[config.mk]
export PLATFORM = ihp-sg13g2
export DESIGN_NAME = uart_rx_fifo
export DESIGN_NICKNAME = d
export VERILOG_FILES = /design/src/rtl/uart_rx_fifo.sv
export SDC_FILE = /design/constraint.sdc
export NUM_CORES = 1
export LEC_CHECK = 0
export BUFFER_PORTS_ARGS = -buffer_cell sg13g2_buf_2
export CORE_MARGIN = 22
export CORE_UTILIZATION = 50
export DETAILED_ROUTE_END_ITERATION = 10
export GPL_TIMING_DRIVEN = 0
export PLACE_DENSITY = 0.72
export SYNTH_ARGS = -nofsm -noshare
export SYNTH_HDL_FRONTEND = slang
export SYNTH_SLANG_ARGS = --single-unit
[constraint.sdc]
create_clock -name clk -period 1.4 [get_ports clk]
set_input_delay 0.35 -clock clk [delete_from_list [all_inputs] [get_ports clk]]
set_output_delay 0.35 -clock clk [all_outputs]
set_load 0.03 [all_outputs]
[src/rtl/uart_rx_fifo.sv]
// ---------------------------------------------------------------------------
// uart_rx_fifo
//
// Serial receive front end. The raw RX pin is synchronised to clk, and 8N1
// frames are deserialised at a fixed baud divisor. Good bytes are buffered in
// a first-word-fall-through FIFO that the core drains with rd_en.
//
// Parameters
//   CLKS_PER_BIT : clock cycles per serial bit (must be >= 4)
//   DEPTH_LOG2   : FIFO depth is 2**DEPTH_LOG2 entries
//
// Ports
//   clk        in   system clock, rising edge
//   rst        in   asynchronous active-high reset
//   rxd        in   raw serial line, idle high, asynchronous to clk
//   rd_en      in   pop request, honoured only while valid=1
//   clr_err    in   synchronous clear of overrun / frame_err
//   dout       out  FIFO head byte (0 while empty)
//   valid      out  FIFO non-empty
//   count      out  FIFO occupancy, 0 .. 2**DEPTH_LOG2
//   overrun    out  sticky: good byte dropped because FIFO was full
//   frame_err  out  sticky: stop bit sampled low
// ---------------------------------------------------------------------------
module uart_rx_fifo #(
   parameter int CLKS_PER_BIT = 868,
   parameter int DEPTH_LOG2   = 4
) (
   input  logic                clk,
   input  logic                rst,
   input  logic                rxd,
   input  logic                rd_en,
   input  logic                clr_err,
   output logic [7:0]          dout,
   output logic                valid,
   output logic [DEPTH_LOG2:0] count,
   output logic                overrun,
   output logic                frame_err
);

   localparam int DEPTH = 1 << DEPTH_LOG2;
   localparam int CNT_W = $clog2(CLKS_PER_BIT);
   localparam int OCC_W = DEPTH_LOG2 + 1;

   localparam logic [CNT_W-1:0] HALF_LAST = CNT_W'(CLKS_PER_BIT / 2 - 1);
   localparam logic [CNT_W-1:0] BIT_LAST  = CNT_W'(CLKS_PER_BIT - 1);
   localparam logic [OCC_W-1:0] FULL_CNT  = OCC_W'(DEPTH);

   typedef enum logic [2:0] {
      S_IDLE,
      S_START,
      S_DATA,
      S_STOP,
      S_BREAK
   } state_t;

   // Synchroniser
   logic rx_meta_q;
   logic rx_s_q;

   // Receiver FSM and datapath
   state_t           state_q, state_d;
   logic [CNT_W-1:0] cnt_q, cnt_d;
   logic [2:0]       bit_idx_q, bit_idx_d;
   logic [7:0]       shift_q, shift_d;
   logic             stop_good;
   logic             stop_bad;

   // FIFO
   logic [7:0]            mem_q [DEPTH];
   logic [DEPTH_LOG2-1:0] wr_ptr_q, wr_ptr_d;
   logic [DEPTH_LOG2-1:0] rd_ptr_q, rd_ptr_d;
   logic [OCC_W-1:0]      count_q, count_d;
   logic                  fifo_full;
   logic                  fifo_valid;
   logic                  push;
   logic                  pop;

   // Error flags
   logic overrun_q, overrun_d;
   logic frame_err_q, frame_err_d;
   logic ovr_set;

   // ------------------------------------------------------------------------
   // Two-flop synchroniser; resets to the idle (high) line level so a reset
   // never looks like a start bit by itself.
   // ------------------------------------------------------------------------
   always_ff @(posedge clk or posedge rst) begin
      if (rst) begin
         rx_meta_q <= 1'b1;
         rx_s_q    <= 1'b1;
      end else begin
         rx_meta_q <= rxd;
         rx_s_q    <= rx_meta_q;
      end
   end

   // ------------------------------------------------------------------------
   // Receiver FSM: state register
   // ------------------------------------------------------------------------
   always_ff @(posedge clk or posedge rst) begin
      if (rst) begin
         state_q   <= S_IDLE;
         cnt_q     <= '0;
         bit_idx_q <= '0;
         shift_q   <= '0;
      end else begin
         state_q   <= state_d;
         cnt_q     <= cnt_d;
         bit_idx_q <= bit_idx_d;
         shift_q   <= shift_d;
      end
   end

   // ------------------------------------------------------------------------
   // Receiver FSM: next state and sample strobes
   // ------------------------------------------------------------------------
   always_comb begin
      state_d   = state_q;
      cnt_d     = cnt_q;
      bit_idx_d = bit_idx_q;
      shift_d   = shift_q;
      stop_good = 1'b0;
      stop_bad  = 1'b0;

      case (state_q)
         S_IDLE: begin
            if (!rx_s_q) begin
               cnt_d   = '0;
               state_d = S_START;
            end
         end

         S_START: begin
            // Re-check the line at mid start bit to reject glitches.
            if (cnt_q == HALF_LAST) begin
               cnt_d     = '0;
               bit_idx_d = '0;
               state_d   = rx_s_q ? S_IDLE : S_DATA;
            end else begin
               cnt_d = cnt_q + CNT_W'(1);
            end
         end

         S_DATA: begin
            if (cnt_q == BIT_LAST) begin
               cnt_d     = '0;
               shift_d   = {rx_s_q, shift_q[7:1]};  // LSB arrives first
               bit_idx_d = bit_idx_q + 3'd1;
               if (bit_idx_q == 3'd7) begin
                  state_d = S_STOP;
               end
            end else begin
               cnt_d = cnt_q + CNT_W'(1);
            end
         end

         S_STOP: begin
            if (cnt_q == BIT_LAST) begin
               cnt_d = '0;
               if (rx_s_q) begin
                  stop_good = 1'b1;
                  state_d   = S_IDLE;
               end else begin
                  stop_bad = 1'b1;
                  state_d  = S_BREAK;
               end
            end else begin
               cnt_d = cnt_q + CNT_W'(1);
            end
         end

         S_BREAK: begin
            // Hold off until the line returns high so a stuck-low line does
            // not generate a stream of 0x00 frames.
            if (rx_s_q) begin
               state_d = S_IDLE;
            end
         end

         default: begin
            state_d = S_IDLE;
         end
      endcase
   end

   // ------------------------------------------------------------------------
   // FIFO control. A pop in the same cycle as a push into a full FIFO frees
   // the slot the push needs, so the byte is kept rather than dropped.
   // ------------------------------------------------------------------------
   assign fifo_valid = (count_q != '0);
   assign fifo_full  = (count_q == FULL_CNT);
   assign pop        = rd_en && fifo_valid;
   assign push       = stop_good && (!fifo_full || pop);
   assign ovr_set    = stop_good && fifo_full && !pop;

   always_comb begin
      wr_ptr_d = wr_ptr_q;
      rd_ptr_d = rd_ptr_q;
      count_d  = count_q;

      if (push) begin
         wr_ptr_d = wr_ptr_q + DEPTH_LOG2'(1);
      end
      if (pop) begin
         rd_ptr_d = rd_ptr_q + DEPTH_LOG2'(1);
      end

      case ({push, pop})
         2'b10:   count_d = count_q + OCC_W'(1);
         2'b01:   count_d = count_q - OCC_W'(1);
         default: count_d = count_q;
      endcase
   end

   always_ff @(posedge clk or posedge rst) begin
      if (rst) begin
         wr_ptr_q <= '0;
         rd_ptr_q <= '0;
         count_q  <= '0;
      end else begin
         wr_ptr_q <= wr_ptr_d;
         rd_ptr_q <= rd_ptr_d;
         count_q  <= count_d;
      end
   end

   // Storage carries no reset; dout is masked while empty instead.
   always_ff @(posedge clk) begin
      if (push) begin
         mem_q[wr_ptr_q] <= shift_q;
      end
   end

   // ------------------------------------------------------------------------
   // Sticky error flags; a set event outranks a simultaneous clear.
   // ------------------------------------------------------------------------
   always_comb begin
      overrun_d   = overrun_q;
      frame_err_d = frame_err_q;

      if (clr_err) begin
         overrun_d   = 1'b0;
         frame_err_d = 1'b0;
      end
      if (ovr_set) begin
         overrun_d = 1'b1;
      end
      if (stop_bad) begin
         frame_err_d = 1'b1;
      end
   end

   always_ff @(posedge clk or posedge rst) begin
      if (rst) begin
         overrun_q   <= 1'b0;
         frame_err_q <= 1'b0;
      end else begin
         overrun_q   <= overrun_d;
         frame_err_q <= frame_err_d;
      end
   end

   // ------------------------------------------------------------------------
   // Outputs
   // ------------------------------------------------------------------------
   assign dout      = fifo_valid ? mem_q[rd_ptr_q] : 8'h00;
   assign valid     = fifo_valid;
   assign count     = count_q;
   assign overrun   = overrun_q;
   assign frame_err = frame_err_q;

endmodule

==> results.sh <==
export IMPL_area_growth_pct=26.4
export IMPL_skew_ns=0.0252
export IMPL_min_period_over_period=1.31
export IMPL_drt_wl_total_um=28200
export IMPL_slew_headroom=0.857
export IMPL_pre_cts_slack_ns=-1.01
export IMPL_drc=0
export IMPL_yosysSeqAreaShare=0.560
export IMPL_wl_per_cell_um=32.2
export IMPL_worstPathMaxFanout=5
export IMPL_grt_first_pass_wirelength_um=41600
export IMPL_utilization=0.639
export IMPL_mostFrequentLayoutCell="dfrbpq_1"
export IMPL_grtUsageTotal=0.0818
export IMPL_avgSynthCellArea_um2=25.0
export IMPL_finalPower_mw=15.0
export IMPL_regArea_um2=8310
export IMPL_timing_rr_start="cnt_q[0]"
export IMPL_clockBufferDepth=3
export IMPL_die_y_um=216
export IMPL_fmax_ghz=0.544
export IMPL_htree_levels=5
export IMPL_drv_cap=0
export IMPL_crit_family="multiplexers"
export IMPL_timing_critical_path_mode_cell="buf_16"
export IMPL_syn_area_um2=14800
export IMPL_worst_setup_path_type="flip-flop to output pin"
export IMPL_n_tap_cell=0
export IMPL_clkTransAtPathRegs_ns=0.03
export IMPL_portBuffers=19
export IMPL_yosysTopAreaCell="dfrbpq_1"
export IMPL_vias=5410
export IMPL_worstPathCellList="buf_16, buf_16, buf_16, mux4_1, mux4_1, and2_1, buf_8"
export IMPL_antenna_cells=0
export IMPL_status="finished, violations left"
export IMPL_timing_final_ws_setup_ns=-0.438
export IMPL_path_buf_inv=4
export IMPL_drv_fanout=1
export IMPL_initial_utilization=0.506
export IMPL_tightest_slew_ns=0.358
export IMPL_power_density_nw_per_um2=801
export IMPL_cts_tree="done"
export IMPL_drv_slew=0
export IMPL_ir_worst_vdd_v=0.0121
export IMPL_worstReg2RegEnd="mem_q[13][2]"
export IMPL_floorplan_rows=45
export IMPL_die_area_um2=46600
export IMPL_period_minus_slack_ns=1.84
export IMPL_nets=873
export IMPL_violations="fanout limit, setup timing"
export IMPL_hp_start="rxd"
export IMPL_place_congestion=0.464
export IMPL_antenna_found_initial=0
export IMPL_min_to="rx_meta_q"
export IMPL_cts_sinks=169
export IMPL_power_leakage_nw=812
export IMPL_dp_hpwl_um=19100
export IMPL_hold_viol_final=0
export IMPL_drtPass1Iterations=4
export IMPL_crit_path_end_kind="output pin"
export IMPL_core_area_um2=29200
export IMPL_root_buffer="buf_8"
export IMPL_required_ns=1.05
export IMPL_clk_latency_ns=0.39
export IMPL_ys_seq_elements=169
export IMPL_critPathMaxStageDelay_ns=0.26
export IMPL_finalSetupViolCount=31
export IMPL_whs_path_depth=2
export IMPL_reg2regPathDepth=8
export IMPL_io_pins=21
export IMPL_grt_overflow_total=0
export IMPL_yosys_top_cells_area="dfrbpq_1 56%, mux2_1 17%, mux4_1 10%, buf_1 1.6%, buf_4 1.6%"
export IMPL_die_width_um=216
export IMPL_first_global_vias=5675
export IMPL_numCtsBuffers=49
export IMPL_syn_inst=591
export IMPL_worstPathArrival_ns=1.49
export IMPL_startpoint_type="flip-flop"
export IMPL_final_cell_mix="153 x dfrbpq_1, 138 x mux2_1, 128 x tiehi"
export IMPL_synth_top_area_share=0.560
export IMPL_synth_warnings=1
export IMPL_min_path_type="input pin to flip-flop"
export IMPL_rsz0062_at_grt="yes"
export IMPL_drive_gt1_frac=0.187
export IMPL_fill_cells=1306
export IMPL_grt_max_degree=17
export IMPL_ant_nets=0
export IMPL_vias_per_cell=6.18
export IMPL_r2r_slack_ns=-0.05
export IMPL_drt_iter0_drc=458
export IMPL_ys_types=35
export IMPL_multi_input_area_um2=5840
export IMPL_slowest_stage="mux4_1"
## kinds of logic (layout without fill, tap and decap cells)
kind of cell,after synthesis,in the layout,synth area share
buffers and inverters,74,231,0.0500
and+or+nand+nor,124,124,0.0803
other,1,128,0.000491
xor gates and xnor gates,18,18,0.0177
muxes,178,178,0.273
AOI/OAI and AO/OA,27,27,0.0188
DFF,169,169,0.560
## power by group
part | internal [mW] | total (mW) | switching (mW)
Sequential | 6.84 | 6.97 | 0.130
Combinational | 1.93 | 2.99 | 1.06
Clock | 3.41 | 5.00 | 1.59
Total | 12.2 | 15.0 | 2.78
## metal layers
metal | wire length, um | track usage
Metal2 | 15500 | 0.209
Metal4 | 696 | 0
Metal3 | 12000 | 0.127
Metal5 | 4 | 0
## repair_timing
| item | 4_1_cts | 5_1_grt |
|---|---|---|
| gates resized for setup | 78 | 31 |
| endpoints found under the setup margin | 157 | 144 |
| hold endpoints to repair | 0 | 0 |
| pin swaps | 11 | 13 |
| hold buffers | 0 | 0 |
| setup buffers | 35 | 23 |
## synthesized netlist by cell type
| cell type | number |
|---|---|
| nand3b_1 | 3 |
| nand4_1 | 7 |
| or4_1 | 2 |
| nand2b_2 | 1 |
| tiehi | 1 |
| nand2_1 | 28 |
| xor2_1 | 5 |
| a21o_1 | 4 |
| buf_2 | 6 |
| mux4_1 | 40 |
| and4_1 | 1 |
| buf_1 | 33 |
| a21oi_1 | 8 |
| nor4_2 | 4 |
| mux2_1 | 138 |
| or2_1 | 5 |
| buf_8 | 6 |
| buf_4 | 16 |
| nor2b_2 | 3 |
| nand2b_1 | 10 |
| nor3_1 | 7 |
| or4_2 | 1 |
| a22oi_1 | 4 |
| inv_1 | 13 |
| and2_1 | 15 |
| o21ai_1 | 9 |
| nor3_2 | 2 |
| xnor2_1 | 13 |
| nor2b_1 | 5 |
| a221oi_1 | 2 |
| nor2_1 | 16 |
| nand3_1 | 9 |
| nor4_1 | 3 |
| and3_1 | 2 |
| dfrbpq_1 | 169 |
## cell type report
cell class                      count  area share
Buffer                             53      0.0413
Clock buffer                       49      0.0805
Clock inverter                      9     0.00262
Inverter                           13     0.00389
Multi-Input combinational cell    347       0.313
Sequential cell                   169       0.445
Tie cell                          128      0.0497
Timing Repair Buffer              107      0.0644
## worst reg2reg max path, stage delays in order, from the launching register on
cell      delay, ns
dfrbpq_2       0.20
nor2b_2        0.12
nand4_1        0.13
buf_4          0.12
buf_8          0.08
nor4_2         0.26
nand2b_1       0.17
buf_8          0.14
mux2_1         0.14
## per-stage QoR
stage / cell area (um2) / TNS [ns] / hold WS [ns] / cells
after global placement: 15900 / -13.61 / 0.186 / 737
after global routing: 18700 / -8.74 / 0.0749 / 875
after detailed placement: 16200 / -27.32 / 0.189 / 771
after floorplan: 15800 / 0 / 0.184 / 718
final: 18700 / -3.94 / 0.0926 / 875
after CTS: 18400 / -4.16 / 0.0710 / 858
## registers in the layout, summed over array words and instances, names as in the netlist
| name | cells |
|---|---|
| frame_err | 1 |
| mem_q | 128 |
| state_q | 3 |
| rd_ptr_q | 4 |
| bit_idx_q | 3 |
| shift_q | 8 |
| rx_s_q | 1 |
| count | 5 |
| wr_ptr_q | 4 |
| rx_meta_q | 1 |
| cnt_q | 10 |
| overrun | 1 |
## how the worst max path moves through the flow
stage	start	end	slack, ns	cells past startpoint
3_3_place_gp	rd_ptr_q[0]	dout[7]	-0.29	6
2_1_floorplan	rd_ptr_q[0]	dout[0]	0.001	5
4_1_cts	rd_ptr_q[0]	dout[3]	-0.50	8
6_report	rd_ptr_q[0]	dout[3]	-0.44	7
3_5_place_dp	rd_ptr_q[0]	dout[7]	-1.01	8
5_1_grt	rd_ptr_q[0]	dout[3]	-0.55	7
Note: power is estimated with default switching activity, not from simulation.
